`src/rtl/chroni_pkg.sv`:
```
// Shared constants and types for the Chroni scanline pixel path.
package chroni_pkg;

  localparam int CHRONI_LINE_BUFFER_SIZE = 1280;
  localparam int CHRONI_PIXEL_ADDR_W     = 11;
  localparam int CHRONI_HALF_LINE        = 640;

  typedef enum logic {
    EXP_IDLE,
    EXP_RUN
  } exp_state_e;

endpackage

```
`src/rtl/chroni_bitmap_expander.sv`:
```
// Serialises 1-bpp font bitmap bytes into palette-index pixel writes.
// CHRONI_EXPANDER_TRANSPARENT_EN: off colour 00 suppresses background writes.
module chroni_bitmap_expander
  import chroni_pkg::*;
#(
  parameter int BUFFER_SIZE = CHRONI_LINE_BUFFER_SIZE,
  parameter int ADDR_W      = CHRONI_PIXEL_ADDR_W
) (
  input  logic              sys_clk,
  input  logic              reset_n,
  input  logic              abort,
  input  logic              in_valid,
  input  logic [ADDR_W-1:0] in_addr,
  input  logic [7:0]        in_bitmap,
  input  logic [7:0]        in_color_on,
  input  logic [7:0]        in_color_off,
  input  logic [3:0]        in_bits,
  output logic              busy,
  output logic              ram_wr_en,
  output logic [ADDR_W-1:0] ram_wr_addr,
  output logic [7:0]        ram_wr_data
);

  exp_state_e        state_q, state_d;
  logic [ADDR_W-1:0] cur_addr_q, cur_addr_d;
  logic [7:0]        shift_q, shift_d;
  logic [7:0]        on_q, on_d;
  logic [7:0]        off_q, off_d;
  logic [3:0]        count_q, count_d;

  logic              busy_q, busy_d;
  logic              wr_en_q, wr_en_d;
  logic [ADDR_W-1:0] wr_addr_q, wr_addr_d;
  logic [7:0]        wr_data_q, wr_data_d;

  logic last_px;
  logic can_load;
  logic run_d;
  logic px_on;

  always_comb begin
    state_d    = state_q;
    cur_addr_d = cur_addr_q;
    shift_d    = shift_q;
    on_d       = on_q;
    off_d      = off_q;
    count_d    = count_q;

    last_px  = (state_q == EXP_RUN) && (count_q == 4'd1);
    can_load = (state_q == EXP_IDLE) || last_px;

    if (abort) begin
      state_d = EXP_IDLE;
      count_d = '0;
    end else if (can_load && in_valid && (in_bits != 4'd0)) begin
      state_d    = EXP_RUN;
      cur_addr_d = in_addr;
      shift_d    = in_bitmap;
      on_d       = in_color_on;
      off_d      = in_color_off;
      count_d    = (in_bits > 4'd8) ? 4'd8 : in_bits;
    end else if (state_q == EXP_RUN) begin
      shift_d    = {shift_q[6:0], 1'b0};
      cur_addr_d = (cur_addr_q == ADDR_W'(BUFFER_SIZE - 1))
                   ? '0 : cur_addr_q + 1'b1;
      count_d    = count_q - 4'd1;
      if (last_px) state_d = EXP_IDLE;
    end
  end

  // Outputs are registered from the next-state view so they track the pixel.
  always_comb begin
    run_d = (state_d == EXP_RUN);
    px_on = shift_d[7];
`ifdef CHRONI_EXPANDER_TRANSPARENT_EN
    wr_en_d = run_d && (px_on || (off_d != 8'h00));
`else
    wr_en_d = run_d;
`endif
    wr_addr_d = run_d ? cur_addr_d : wr_addr_q;
    wr_data_d = run_d ? (px_on ? on_d : off_d) : wr_data_q;
    busy_d    = run_d && (count_d != 4'd1);
  end

  always_ff @(posedge sys_clk or negedge reset_n) begin
    if (!reset_n) begin
      state_q    <= EXP_IDLE;
      cur_addr_q <= '0;
      shift_q    <= '0;
      on_q       <= '0;
      off_q      <= '0;
      count_q    <= '0;
      busy_q     <= 1'b0;
      wr_en_q    <= 1'b0;
      wr_addr_q  <= '0;
      wr_data_q  <= '0;
    end else begin
      state_q    <= state_d;
      cur_addr_q <= cur_addr_d;
      shift_q    <= shift_d;
      on_q       <= on_d;
      off_q      <= off_d;
      count_q    <= count_d;
      busy_q     <= busy_d;
      wr_en_q    <= wr_en_d;
      wr_addr_q  <= wr_addr_d;
      wr_data_q  <= wr_data_d;
    end
  end

  assign busy        = busy_q;
  assign ram_wr_en   = wr_en_q;
  assign ram_wr_addr = wr_addr_q;
  assign ram_wr_data = wr_data_q;

endmodule

```
`config.mk`:
```
export PLATFORM = ihp-sg13g2
export DESIGN_NAME = chroni_bitmap_expander
export DESIGN_NICKNAME = d
export VERILOG_FILES = /design/src/rtl/chroni_pkg.sv /design/src/rtl/chroni_bitmap_expander.sv
export SDC_FILE = /design/constraint.sdc
export NUM_CORES = 1
export LEC_CHECK = 0
export BUFFER_PORTS_ARGS = -buffer_cell sg13g2_buf_1
export CORE_UTILIZATION = 50
export DETAILED_ROUTE_END_ITERATION = 16
export GPL_ROUTABILITY_DRIVEN = 0
export MAX_ROUTING_LAYER = Metal4
export PLACE_DENSITY = 0.75
export SLEW_MARGIN = 20
export SYNTH_ARGS = -nofsm -noshare
export SYNTH_HDL_FRONTEND = slang
export SYNTH_SLANG_ARGS = --single-unit
```
`constraint.sdc`:
```
create_clock -name sys_clk -period 1.4 [get_ports sys_clk]
set_input_delay 0.07 -clock sys_clk [delete_from_list [all_inputs] [get_ports sys_clk]]
set_output_delay 0.07 -clock sys_clk [all_outputs]
set_load 0.005 [all_outputs]
```
==> report_table.html, run 1 <==
<table>
<tr><th>Metric</th><th>Value</th></tr>
<tr><th colspan="2">STA</th></tr>
<tr><td>Worst Hold Margin</td><td>0.01098 ns</td></tr>
<tr><td>Worst Setup Slack, final</td><td>slightly above 0.08 ns</td></tr>
<tr><td>Final Critical Period</td><td>1.318 ns</td></tr>
<tr><td>Worst-margin pin slew</td><td>0.2729 ns</td></tr>
<tr><td>RSZ-0062 raised after global routing</td><td>yes</td></tr>
<tr><td>Max-fanout violation count</td><td>1</td></tr>
<tr><td>Largest clock skew in the final design</td><td>0.003103 ns</td></tr>
<tr><td>Slew Limit Headroom</td><td>89.12%</td></tr>
<tr><td>Crit share post-route</td><td>94.18%</td></tr>
<tr><td>Final-report max-slew violation count</td><td>0</td></tr>
<tr><td>Highest attainable clock frequency</td><td>758.5 MHz</td></tr>
<tr><td>Count of final setup violators</td><td>0</td></tr>
<tr><td>Final hold viol count</td><td>0</td></tr>
<tr><th colspan="2">Global routing</th></tr>
<tr><td>Number of antenna violations at the first check in global routing</td><td>0</td></tr>
<tr><td>Final global-route overflow total</td><td>0</td></tr>
<tr><td>GR Util All Layers</td><td>11.09%</td></tr>
<tr><td>Pin count of the biggest net entering global routing</td><td>17</td></tr>
<tr><td>Wire length of the first global-routing pass</td><td>17230 um</td></tr>
<tr><td>Via count of the first global-routing pass</td><td>2726</td></tr>
<tr><th colspan="2">Die</th></tr>
<tr><td>Die Height</td><td>139.0 um</td></tr>
<tr><td>Inserted tap cell count</td><td>0</td></tr>
<tr><td>Initial core utilization</td><td>51.11%</td></tr>
<tr><td>Floorplan die width</td><td>139.0 um</td></tr>
<tr><td>Core area</td><td>~11000 um^2</td></tr>
<tr><td>Ports placed on the boundary</td><td>64</td></tr>
<tr><td>Die ar.</td><td>19320 um^2</td></tr>
<tr><td>Std-Cell Rows</td><td>27</td></tr>
<tr><th colspan="2">Final layout</th></tr>
<tr><td>Count of antenna diodes in the layout</td><td>0</td></tr>
<tr><td>Layout Utilization</td><td>66.50%</td></tr>
<tr><td>Number of standard cells in the final layout excluding fillers</td><td>432</td></tr>
<tr><td>Share of final-layout standard cells stronger than drive strength 1</td><td>9.028%</td></tr>
<tr><td>Area growth syn-to-layout</td><td>30.09%</td></tr>
<tr><td>Final Net Count</td><td>473</td></tr>
<tr><th colspan="2">Detailed routing</th></tr>
<tr><td>Detail Route Metal4 WL</td><td>roughly 230 um</td></tr>
<tr><td>Routed via count divided by cell count</td><td>5.870</td></tr>
<tr><td># DRC</td><td>0</td></tr>
<tr><td>WL per Instance</td><td>24.50 um</td></tr>
<tr><td>TritonRoute pass-1 iters</td><td>4</td></tr>
<tr><td>Total length of routed Metal3 wires</td><td>4655 um</td></tr>
<tr><td>Length of routed wiring on Metal2</td><td>5696 um</td></tr>
<tr><td>Antenna violation net count after detailed routing</td><td>0</td></tr>
<tr><td>Starting DRT DRC Count</td><td>147</td></tr>
<tr><td>Vias</td><td>2536</td></tr>
<tr><td>Aggregate routed wire length</td><td>10580 um</td></tr>
<tr><th colspan="2">Clock network</th></tr>
<tr><td>Clock tree from TritonCTS</td><td>built</td></tr>
<tr><td>Root buffer cell</td><td>sg13g2_buf_4</td></tr>
<tr><td>CTS Sinks</td><td>60</td></tr>
<tr><td>Number of buffers created by CTS</td><td>17</td></tr>
<tr><td>Maximum number of buffers from clock root to sink</td><td>2</td></tr>
<tr><td>Clock latency on the worst-skew pair</td><td>roughly 0.33 ns</td></tr>
<tr><td>Number of H-tree levels</td><td>4</td></tr>
<tr><td>Clock transition time at the flip-flop clock pins of the worst setup and hold paths</td><td>around 0.030 ns</td></tr>
<tr><th colspan="2">Synthesis</th></tr>
<tr><td>Mean post-synth cell area</td><td>19.04 um^2</td></tr>
<tr><td>Cell count after synthesis</td><td>roughly 280</td></tr>
<tr><td>Total nets after synthesis</td><td>327</td></tr>
<tr><td>Synth warnings</td><td>1</td></tr>
<tr><td>Mapped cell area</td><td>approximately 5400 um^2</td></tr>
<tr><td>#FFs+latches synth</td><td>60</td></tr>
<tr><td>Number of distinct library cells after synthesis</td><td>32</td></tr>
<tr><td>Post-synthesis sequential area ratio</td><td>54.35%</td></tr>
<tr><th colspan="2">Power</th></tr>
<tr><td>Static leakage</td><td>around 0.27 uW</td></tr>
<tr><td>Net Sw Power</td><td>1032 uW</td></tr>
<tr><td>Worst IR Drop VDD</td><td>~0.008 V</td></tr>
<tr><td>Combinational power share</td><td>16.7%</td></tr>
<tr><td>Sequential Power Share</td><td>57.5%</td></tr>
<tr><td>Total power of the final layout</td><td>~5200 uW</td></tr>
<tr><td>P_int</td><td>4191 uW</td></tr>
<tr><td>Sw Ratio</td><td>19.76%</td></tr>
<tr><td>Total power density per cell area</td><td>742.4 nW/um^2</td></tr>
<tr><td>Clock network power share</td><td>25.8%</td></tr>
<tr><th colspan="2">Hold path</th></tr>
<tr><td>Worst min-delay path class</td><td>primary input to register</td></tr>
<tr><td>Worst Hold Depth</td><td>3</td></tr>
<tr><th colspan="2">Run status</th></tr>
<tr><td>Status</td><td>finished with violations</td></tr>
<tr><td>Violated checks</td><td>max-fanout violations</td></tr>
<tr><th colspan="2">Setup path</th></tr>
<tr><td>Crit path required time</td><td>roughly 1.6 ns</td></tr>
<tr><td>Crit start category</td><td>register</td></tr>
<tr><td>Endpoint kind of the worst setup timing path</td><td>register</td></tr>
<tr><td>Worst Reg-to-Reg Cells</td><td>7</td></tr>
<tr><td>Data arrival, critical path</td><td>1.53 ns</td></tr>
<tr><td>Crit-path max FO</td><td>8</td></tr>
<tr><td>Type of the worst setup path</td><td>register to register</td></tr>
<tr><th colspan="2">Placement</th></tr>
<tr><td>PortBufs</td><td>63</td></tr>
<tr><td>Placement-stage worst setup slack</td><td>about 0.03 ns</td></tr>
<tr><td>Placed Cells incl. Taps</td><td>374</td></tr>
<tr><td>Half-perimeter wire length of the detailed placement result</td><td>7842 um</td></tr>
<tr><th colspan="2">Job</th></tr>
<tr><td>Number of max-cap violations</td><td>0</td></tr>
</table>
## logic make-up (layout without fill, tap and decap cells)
kind of cell	Yosys count	in the layout	synth area share, %
simple gates	73	73	12.55
compound gates	66	66	12.13
flops	60	60	54.35
mux	40	40	13.42
buf+inv	40	188	6.207
xor+xnor	5	5	1.342
## layout by cell type, fill, tap and decap left out, types with 3 or more instances in the layout
master,instances
sg13g2_buf_1,103
sg13g2_dfrbpq_1,57
sg13g2_mux2_1,40
sg13g2_o21ai_1,31
sg13g2_dlygate4sd3_1,29
sg13g2_inv_1,27
sg13g2_a22oi_1,21
sg13g2_buf_8,19
sg13g2_nor2_1,16
sg13g2_nand2_1,14
sg13g2_nand3_1,12
sg13g2_a21oi_1,10
sg13g2_buf_4,5
sg13g2_or2_1,4
sg13g2_xor2_1,4
sg13g2_nor2b_1,3
sg13g2_nor3_1,3
sg13g2_or4_1,3
sg13g2_a221oi_1,3
sg13g2_dfrbpq_2,3
sg13g2_buf_2,3
## cell type report
class	count	area (um^2)
Clock buffer	17	391.9
Clock inverter	4	21.77
Fill cell	513	3545
Inverter	24	132.5
Multi-Input combinational cell	184	2154
Sequential cell	60	2945
Timing Repair Buffer	143	1392
## power groups by stage
stage / Sequential [uW] / Clock (uW) / Combinational, uW
after CTS: 3000 / 1370 / 859
after floorplan: 2980 / 0 / 508
after global routing: 3030 / 1440 / 971
after detailed placement: 3010 / 0 / 810
final: 3000 / 1350 / 870
after global placement: 3010 / 0 / 778
## cells in the mapped netlist (all sizes together)
library cell | instances | area share (%)
and2 | 1 | 0.17
buf | 16 | 3.8
dfrbpq | 60 | 54
or4 | 3 | 0.81
xnor2 | 1 | 0.27
a21o | 1 | 0.23
nand3 | 12 | 2.0
nor3 | 5 | 1.1
inv | 24 | 2.4
or2 | 4 | 0.67
nor4 | 3 | 0.81
o21ai | 31 | 5.2
nand2 | 14 | 1.9
mux2 | 40 | 13
nand4 | 2 | 0.40
a21oi | 10 | 1.7
nand3b | 2 | 0.47
xor2 | 4 | 1.1
a22oi | 21 | 4.2
and3 | 2 | 0.47
nor2 | 18 | 2.5
a221oi | 3 | 0.81
nor2b | 3 | 0.50
nand2b | 4 | 0.77
## critical path: stages (launching register included)
cell and delay [ns]:
sg13g2_dfrbpq_2 0.22, sg13g2_nor2b_1 0.11, sg13g2_a21oi_1 0.10, sg13g2_buf_1 0.14, sg13g2_o21ai_1 0.18, sg13g2_inv_2 0.17, sg13g2_buf_4 0.14, sg13g2_mux2_1 0.14
## flip-flops by register name, summed over array words and instances (netlist names)
signal,flops
off_q,8
ram_wr_en,1
ram_wr_data,8
shift_q,8
count_q,4
busy,1
cur_addr_q,11
ram_wr_addr,11
on_q,8
## stage by stage
stage          cell area (um^2)  TNS (ns)
3_5_place_dp               6056         0
5_1_grt                    7036  -0.01751
6_report                   7036         0
4_1_cts                    6960         0
3_3_place_gp               6049         0
2_1_floorplan              5409         0
## layer usage
| metal | global-route usage [%] | part of all wire [%] | vias to the layer above |
|---|---|---|---|
| Metal5 | - | 0 | - |
| Metal4 | 0 | 2.2 | 0 |
| Metal3 | 12.81 | 44 | 42 |
| Metal2 | 19.90 | 54 | 1141 |
| Metal1 | - | - | 1353 |
## final timing paths
check	from	to	slack [ns]
min in group asynchronous	reset_n	ram_wr_data[2]	0.09
max reg2reg	count_q[0]	ram_wr_data[2]	0.08
max in group asynchronous	reset_n	busy	0.79
min	in_bits[3]	count_q[3]	0.01
max	count_q[0]	ram_wr_data[2]	0.08
min reg2reg	ram_wr_addr[7]	ram_wr_addr[7]	0.28
## repair_timing
action	in CTS	in global routing
endpoints found under the setup margin	0	18
endpoints found under the hold margin	30	0
hold buffers	30	0
resized for setup	0	8
setup buffers	0	9
Note: power is estimated with default switching activity, not from simulation.
==> run 2, diff against run 1 <==
--- a/config.mk
+++ b/config.mk
@@ -15,3 +15,4 @@
 export SYNTH_ARGS = -nofsm -noshare
 export SYNTH_HDL_FRONTEND = slang
 export SYNTH_SLANG_ARGS = --single-unit
+export TNS_END_PERCENT = 5
==> constraint.sdc (replaced) <==
create_clock -name sys_clk -period 1.53 [get_ports sys_clk]
set_input_delay 0.0765 -clock sys_clk [delete_from_list [all_inputs] [get_ports sys_clk]]
set_output_delay 0.0765 -clock sys_clk [all_outputs]
set_load 0.005 [all_outputs]
==> run 2 against run 1 <==
Effect of this change:
- the flow still finishes with violations (max-fanout violations)
- clock power down 9%
- die area is the same
- global-route usage decreased by 0.65 points
- clock skew up 0.0011 ns
- cell area shrank 2.3%
- largest cell class unchanged
==> report_table.html, run 2 (synthesized netlist as in run 1, its figures left out) <==
<table>
<tr><th>Metric</th><th>Value</th></tr>
<tr><th colspan="2">Run status</th></tr>
<tr><td>Status</td><td>finished with violations</td></tr>
<tr><td>Violated checks</td><td>max-fanout violations</td></tr>
<tr><th colspan="2">Global routing</th></tr>
<tr><td>Number of antenna violations at the first check in global routing</td><td>0</td></tr>
<tr><td>Via count of the first global-routing pass</td><td>2656</td></tr>
<tr><td>Pin count of the biggest net entering global routing</td><td>17</td></tr>
<tr><td>GR Util All Layers</td><td>10.44%</td></tr>
<tr><td>Final global-route overflow total</td><td>0</td></tr>
<tr><td>Wire length of the first global-routing pass</td><td>16070 um</td></tr>
<tr><th colspan="2">Placement</th></tr>
<tr><td>Half-perimeter wire length of the detailed placement result</td><td>7451 um</td></tr>
<tr><td>Placement-stage worst setup slack</td><td>0.04843 ns</td></tr>
<tr><td>Placed Cells incl. Taps</td><td>367</td></tr>
<tr><td>PortBufs</td><td>63</td></tr>
<tr><th colspan="2">Clock network</th></tr>
<tr><td>Clock transition time at the flip-flop clock pins of the worst setup and hold paths</td><td>0.03 ns</td></tr>
<tr><td>CTS Sinks</td><td>60</td></tr>
<tr><td>Root buffer cell</td><td>sg13g2_buf_4</td></tr>
<tr><td>Clock latency on the worst-skew pair</td><td>~0.33 ns</td></tr>
<tr><td>Number of buffers created by CTS</td><td>17</td></tr>
<tr><td>Number of H-tree levels</td><td>4</td></tr>
<tr><td>Clock tree from TritonCTS</td><td>built</td></tr>
<tr><td>Maximum number of buffers from clock root to sink</td><td>2</td></tr>
<tr><th colspan="2">Detailed routing</th></tr>
<tr><td># DRC</td><td>0</td></tr>
<tr><td>Vias</td><td>roughly 2500</td></tr>
<tr><td>Aggregate routed wire length</td><td>10080 um</td></tr>
<tr><td>WL per Instance</td><td>24.05 um</td></tr>
<tr><td>TritonRoute pass-1 iters</td><td>4</td></tr>
<tr><td>Antenna violation net count after detailed routing</td><td>0</td></tr>
<tr><td>Routed via count divided by cell count</td><td>5.986</td></tr>
<tr><td>Starting DRT DRC Count</td><td>between 150 and 200</td></tr>
<tr><th colspan="2">Setup path</th></tr>
<tr><td>Data arrival, critical path</td><td>roughly 1.6 ns</td></tr>
<tr><td>Max stage delay on crit path</td><td>~0.24 ns</td></tr>
<tr><td>Reg2Reg Setup Slack</td><td>0.11 ns</td></tr>
<tr><td>Crit-path max FO</td><td>8</td></tr>
<tr><td>Critical-path cell list</td><td>or2_1, or4_1, nand4_1, nand4_1, buf_2, mux2_1, mux2_1</td></tr>
<tr><td>Type of the worst setup path</td><td>register to register</td></tr>
<tr><td>Endpoint kind of the worst setup timing path</td><td>register</td></tr>
<tr><td>Slowest cell on crit path</td><td>sg13g2_or4_1</td></tr>
<tr><td>Crit path required time</td><td>1.74 ns</td></tr>
<tr><td>Crit start category</td><td>register</td></tr>
<tr><th colspan="2">STA</th></tr>
<tr><td>RSZ-0062 raised after global routing</td><td>no</td></tr>
<tr><td>Worst Setup Slack, final</td><td>~0.11 ns</td></tr>
<tr><td>Highest attainable clock frequency</td><td>704.9 MHz</td></tr>
<tr><td>Final-report max-slew violation count</td><td>0</td></tr>
<tr><td>Slew Limit Headroom</td><td>88.96%</td></tr>
<tr><td>Max-fanout violation count</td><td>1</td></tr>
<tr><td>Total negative slack</td><td>0 ns</td></tr>
<tr><td>Largest clock skew in the final design</td><td>0.004155 ns</td></tr>
<tr><td>Count of final setup violators</td><td>0</td></tr>
<tr><td>Final hold viol count</td><td>0</td></tr>
<tr><td>Worst Hold Margin</td><td>0.01451 ns</td></tr>
<tr><td>Worst-margin pin slew</td><td>roughly 0.28 ns</td></tr>
<tr><td>Crit share post-route</td><td>92.72%</td></tr>
<tr><td>Final Critical Period</td><td>1.419 ns</td></tr>
<tr><th colspan="2">Final layout</th></tr>
<tr><td>Final Net Count</td><td>460</td></tr>
<tr><td>Number of standard cells in the final layout excluding fillers</td><td>419</td></tr>
<tr><td>Commonest non-fill, non-tap cell in the layout</td><td>sg13g2_buf_1</td></tr>
<tr><td>Fillers</td><td>524</td></tr>
<tr><td>Area growth syn-to-layout</td><td>27.07%</td></tr>
<tr><td>Count of antenna diodes in the layout</td><td>0</td></tr>
<tr><td>Share of final-layout standard cells stronger than drive strength 1</td><td>7.160%</td></tr>
<tr><td>Commonest cells after routing, fill and taps aside</td><td>sg13g2_buf_1, sg13g2_dfrbpq_1, sg13g2_mux2_1</td></tr>
<tr><th colspan="2">Die</th></tr>
<tr><td>Core area</td><td>10580 um^2</td></tr>
<tr><td>Std-Cell Rows</td><td>27</td></tr>
<tr><td>Die Height</td><td>139.0 um</td></tr>
<tr><td>Floorplan die width</td><td>139.0 um</td></tr>
<tr><td>Inserted tap cell count</td><td>0</td></tr>
<tr><td>Die ar.</td><td>19320 um^2</td></tr>
<tr><td>Initial core utilization</td><td>51.11%</td></tr>
<tr><td>Ports placed on the boundary</td><td>64</td></tr>
<tr><th colspan="2">Hold path</th></tr>
<tr><td>Worst min-delay path class</td><td>primary input to register</td></tr>
<tr><th colspan="2">Power</th></tr>
<tr><td>Static leakage</td><td>0.2814 uW</td></tr>
<tr><td>Total power density per cell area</td><td>688.0 nW/um^2</td></tr>
<tr><td>Worst IR Drop VDD</td><td>0.007823 V</td></tr>
<tr><td>Total power of the final layout</td><td>4728 uW</td></tr>
<tr><th colspan="2">Job</th></tr>
<tr><td>Number of max-cap violations</td><td>0</td></tr>
</table>
==> run 2: changes by cell type in the layout (fill, tap and decap cells not counted), sizes merged <==
cell / change
buf: -12
dlygate4sd2: -1
==> run 2: worst max-delay path, delay by kind of cell (launching register included) <==
family | cells | cell delay (ns)
muxes | 2 | 0.26
DFF | 1 | 0.21
buffers and inverters | 1 | 0.19
and+or+nand+nor | 4 | 0.62
==> run 2: what timing repair did <==
item	CTS	global route
hold buffers	29	0
resized for setup	0	0
setup endpoints to repair	0	6
hold endpoints to repair	29	0
setup buffers	0	2
==> run 2: final cells by class <==
type / count / area (um^2) / area share (%)
clock buffer: 17 / 391.9 / 5.702
multi-input combinational: 184 / 2134 / 31.05
sequential: 60 / 2939 / 42.77
timing repair buffer: 130 / 1254 / 18.24
clock inverter: 4 / 21.77 / 0.3168
inverter: 24 / 132.5 / 1.927
==> run 2: worst paths after layout <==
check | endpoint | startpoint | cells after the start
worst min register to register | ram_wr_addr[7] | ram_wr_addr[7] | 2
worst max register to register | ram_wr_data[6] | count_q[1] | 7
worst min-delay path | cur_addr_q[4] | in_addr[4] | 3
worst max-delay path | ram_wr_data[6] | count_q[1] | 7
min in group asynchronous | ram_wr_data[3] | reset_n | 1
max in group asynchronous | off_q[6] | reset_n | 3
==> run 2: through the flow <==
step	utilization [%]	area, um^2
floorplan	-	5409
global placement	56.28	5955
detailed placement	56.28	5955
CTS	64.66	6842
global route	64.95	6873
finish	64.95	6873
==> run 2: power breakdown <==
part           switching (uW)  internal (uW)
sequential                137           2610
clock                     434            793
combinational             346            412
total                     917           3810
==> run 2: metal layers <==
layer | vias to the layer above | track usage (%) | wire [um]
Metal1 | 1319 | - | -
Metal2 | 1137 | 18.48 | 5234
Metal3 | 52 | 12.19 | 4592
Metal4 | 0 | 0.09648 | 248
Metal5 | - | - | 0
==> run 3, diff against run 2 <==
--- a/config.mk
+++ b/config.mk
@@ -10,7 +10,7 @@
 export DETAILED_ROUTE_END_ITERATION = 16
 export GPL_ROUTABILITY_DRIVEN = 0
 export MAX_ROUTING_LAYER = Metal4
-export PLACE_DENSITY = 0.75
+export PLACE_DENSITY = 0.74
 export SLEW_MARGIN = 20
 export SYNTH_ARGS = -nofsm -noshare
 export SYNTH_HDL_FRONTEND = slang
==> constraint.sdc (replaced) <==
create_clock -name sys_clk -period 1.53 [get_ports sys_clk]
set_input_delay 0.2295 -clock sys_clk [delete_from_list [all_inputs] [get_ports sys_clk]]
set_output_delay 0.2295 -clock sys_clk [all_outputs]
set_load 0.005 [all_outputs]
==> run 3 against run 2 <==
Effect of this change:
- the run still ends with max-fanout violations unresolved
- global-route usage grew 0.051 points
- core utilization fell by 3.8 points
- critical path depth did not move
- fmax is 1.2% lower
- combinational power is 4.4% lower
- setup slack worse by 0.018 ns
- cell area shrank 5.9%
- final cell count is 6.0% lower
- sequential share of layout area up 2.7 points
- clock power is essentially flat
- hold slack gained 0.069 ns
- sequential power hardly changed
- critical path type unchanged
- highest routed layer unchanged
==> report_table.html, run 3 (synthesized netlist as in run 1, its figures left out) <==
<table>
<tr><th>Metric</th><th>Value</th></tr>
<tr><th colspan="2">Run status</th></tr>
<tr><td>Status</td><td>finished with violations</td></tr>
<tr><td>Violated checks</td><td>max-fanout violations</td></tr>
<tr><th colspan="2">STA</th></tr>
<tr><td>Final-report max-slew violation count</td><td>0</td></tr>
<tr><td>Worst-margin pin slew</td><td>0.2158 ns</td></tr>
<tr><td>Final hold viol count</td><td>0</td></tr>
<tr><td>Max-fanout violation count</td><td>1</td></tr>
<tr><td>Largest clock skew in the final design</td><td>between 0.005 and 0.006 ns</td></tr>
<tr><td>Worst Hold Margin</td><td>0.08349 ns</td></tr>
<tr><td>Final Critical Period</td><td>roughly 1.4 ns</td></tr>
<tr><td>Highest attainable clock frequency</td><td>696.3 MHz</td></tr>
<tr><td>Count of final setup violators</td><td>0</td></tr>
<tr><td>Crit share post-route</td><td>93.87%</td></tr>
<tr><td>Total negative slack</td><td>0 ns</td></tr>
<tr><td>Slew Limit Headroom</td><td>91.39%</td></tr>
<tr><td>RSZ-0062 raised after global routing</td><td>no</td></tr>
<tr><th colspan="2">Final layout</th></tr>
<tr><td>Layout Utilization</td><td>61.13%</td></tr>
<tr><td>Final Net Count</td><td>435</td></tr>
<tr><td>Final Cell Area</td><td>6468 um^2</td></tr>
<tr><td>Share of final-layout standard cells stronger than drive strength 1</td><td>9.137%</td></tr>
<tr><td>Commonest non-fill, non-tap cell in the layout</td><td>sg13g2_buf_1</td></tr>
<tr><td>Fillers</td><td>563</td></tr>
<tr><td>Count of antenna diodes in the layout</td><td>0</td></tr>
<tr><td>Commonest cells after routing, fill and taps aside</td><td>sg13g2_buf_1, sg13g2_dfrbpq_1, sg13g2_mux2_1</td></tr>
<tr><td>Area growth syn-to-layout</td><td>19.59%</td></tr>
<tr><th colspan="2">Setup path</th></tr>
<tr><td>Critical-path cell list</td><td>or2_1, or4_1, nand4_1, nand4_1, buf_2, mux2_1, mux2_1</td></tr>
<tr><td>Reg2Reg Setup Slack</td><td>between 0.09 and 0.1 ns</td></tr>
<tr><td>Crit path required time</td><td>around 1.7 ns</td></tr>
<tr><td>Crit-path max FO</td><td>8</td></tr>
<tr><td>Crit start category</td><td>register</td></tr>
<tr><td>Data arrival, critical path</td><td>1.65 ns</td></tr>
<tr><td>Endpoint kind of the worst setup timing path</td><td>register</td></tr>
<tr><td>Max stage delay on crit path</td><td>0.24 ns</td></tr>
<tr><td>Buffers &amp; Inverters on Critical Path</td><td>1</td></tr>
<tr><td>Type of the worst setup path</td><td>register to register</td></tr>
<tr><td>Slowest cell on crit path</td><td>sg13g2_or4_1</td></tr>
<tr><td>CP delay by family, top</td><td>simple AND/OR/NAND/NOR gates</td></tr>
<tr><th colspan="2">Clock network</th></tr>
<tr><td>CTS Sinks</td><td>60</td></tr>
<tr><td>Clock transition time at the flip-flop clock pins of the worst setup and hold paths</td><td>0.03 ns</td></tr>
<tr><td>Number of H-tree levels</td><td>4</td></tr>
<tr><td>Root buffer cell</td><td>sg13g2_buf_4</td></tr>
<tr><td>Number of buffers created by CTS</td><td>17</td></tr>
<tr><td>Clock tree from TritonCTS</td><td>built</td></tr>
<tr><td>Maximum number of buffers from clock root to sink</td><td>2</td></tr>
<tr><td>Clock latency on the worst-skew pair</td><td>0.33 ns</td></tr>
<tr><td>Cts-stage hold buffer count</td><td>0</td></tr>
<tr><th colspan="2">Power</th></tr>
<tr><td>Sw Ratio</td><td>between 15 and 20%</td></tr>
<tr><td>P_int</td><td>3781 uW</td></tr>
<tr><td>Sequential Power Share</td><td>58.1%</td></tr>
<tr><td>Static leakage</td><td>0.2931 uW</td></tr>
<tr><td>Clock network power share</td><td>26.6%</td></tr>
<tr><td>Total power density per cell area</td><td>729.3 nW/um^2</td></tr>
<tr><td>Worst IR Drop VDD</td><td>about 0.0085 V</td></tr>
<tr><td>Combinational power share</td><td>15.4%</td></tr>
<tr><td>Net Sw Power</td><td>936.2 uW</td></tr>
<tr><th colspan="2">Hold path</th></tr>
<tr><td>Worst min-delay path class</td><td>primary input to register</td></tr>
<tr><th colspan="2">Detailed routing</th></tr>
<tr><td>Vias</td><td>2403</td></tr>
<tr><td>TritonRoute pass-1 iters</td><td>4</td></tr>
<tr><td>Starting DRT DRC Count</td><td>127</td></tr>
<tr><td># DRC</td><td>0</td></tr>
<tr><td>WL per Instance</td><td>~26 um</td></tr>
<tr><td>Routed via count divided by cell count</td><td>6.099</td></tr>
<tr><td>Aggregate routed wire length</td><td>10170 um</td></tr>
<tr><td>Antenna violation net count after detailed routing</td><td>0</td></tr>
<tr><th colspan="2">Placement</th></tr>
<tr><td>Post-DP Area</td><td>6024 um^2</td></tr>
<tr><td>PortBufs</td><td>between 60 and 70</td></tr>
<tr><td>Half-perimeter wire length of the detailed placement result</td><td>7822 um</td></tr>
<tr><th colspan="2">Die</th></tr>
<tr><td>Die Height</td><td>139.0 um</td></tr>
<tr><td>Initial core utilization</td><td>slightly above 50%</td></tr>
<tr><td>Ports placed on the boundary</td><td>64</td></tr>
<tr><td>Floorplan die width</td><td>139.0 um</td></tr>
<tr><td>Std-Cell Rows</td><td>27</td></tr>
<tr><td>Inserted tap cell count</td><td>0</td></tr>
<tr><td>Core area</td><td>10580 um^2</td></tr>
<tr><td>Die ar.</td><td>roughly 19000 um^2</td></tr>
<tr><th colspan="2">Global routing</th></tr>
<tr><td>GR Util All Layers</td><td>10.49%</td></tr>
<tr><td>Final global-route overflow total</td><td>0</td></tr>
<tr><td>Wire length of the first global-routing pass</td><td>16080 um</td></tr>
<tr><td>Pin count of the biggest net entering global routing</td><td>17</td></tr>
<tr><td>Via count of the first global-routing pass</td><td>~2600</td></tr>
<tr><td>Number of antenna violations at the first check in global routing</td><td>0</td></tr>
<tr><th colspan="2">Job</th></tr>
<tr><td>Number of max-cap violations</td><td>0</td></tr>
</table>
==> run 3: changes by cell type in the layout (fill, tap and decap cells not counted), sizes merged <==
| cell | delta |
|---|---|
| buf | +4 |
| dlygate4sd3 | -29 |
==> run 3: through the flow <==
stage | power, uW | std cells | worst slack [ns]
after floorplan | 3193 | 284 | 0.2582
after global placement | 3458 | 371 | 0.07782
after detailed placement | 3488 | 371 | 0.01635
after CTS | 4737 | 392 | 0.05233
after global routing | 4924 | 394 | 0.02272
final | 4717 | 394 | 0.09381
==> run 3: worst paths after layout <==
path                           startpoint              to  cells past startpoint
max                            count_q[1]  ram_wr_data[7]                      7
min                            in_addr[6]   cur_addr_q[6]                      3
min in group asynchronous         reset_n         on_q[0]                      1
max reg2reg                    count_q[1]  ram_wr_data[7]                      7
min reg2reg                ram_wr_addr[7]  ram_wr_addr[7]                      2
max in group asynchronous         reset_n      count_q[3]                      3
==> run 3: tightest hold or removal path, stage by stage <==
cell and delay, ns:
sg13g2_buf_1 0.05, sg13g2_nand2_1 0.04, sg13g2_o21ai_1 0.06
==> run 3: cell type report <==
cell class / count / area [um^2] / area share (%)
clock inverter: 4 / 21.77 / 0.3366
multi-input combinational: 184 / 2134 / 32.99
inverter: 24 / 132.5 / 2.048
clock buffer: 17 / 391.9 / 6.059
sequential: 60 / 2939 / 45.44
timing repair buffer: 105 / 849.1 / 13.13
==> run 3: layer usage <==
metal   part of all wire, %  wire length, um  GRT usage (%)  up-vias
Metal5                    0                0              -        -
Metal4                  2.2              224         0.2412        0
Metal3                   45             4610          11.75       53
Metal2                   52             5339          19.08     1087
Metal1                    -                -              -     1263
==> run 3: power by group through the flow <==
stage	Combinational [uW]	Clock (uW)	Sequential [uW]
global route	814	1330	2780
floorplan	465	0	2730
detailed placement	731	0	2760
CTS	732	1260	2740
global placement	704	0	2750
finish	725	1250	2740
==> run 3: timing repair <==
action,CTS,global route
setup buffers,0,2
gates resized for setup,0,0
setup endpoints to repair,0,8
hold endpoints to repair,0,0
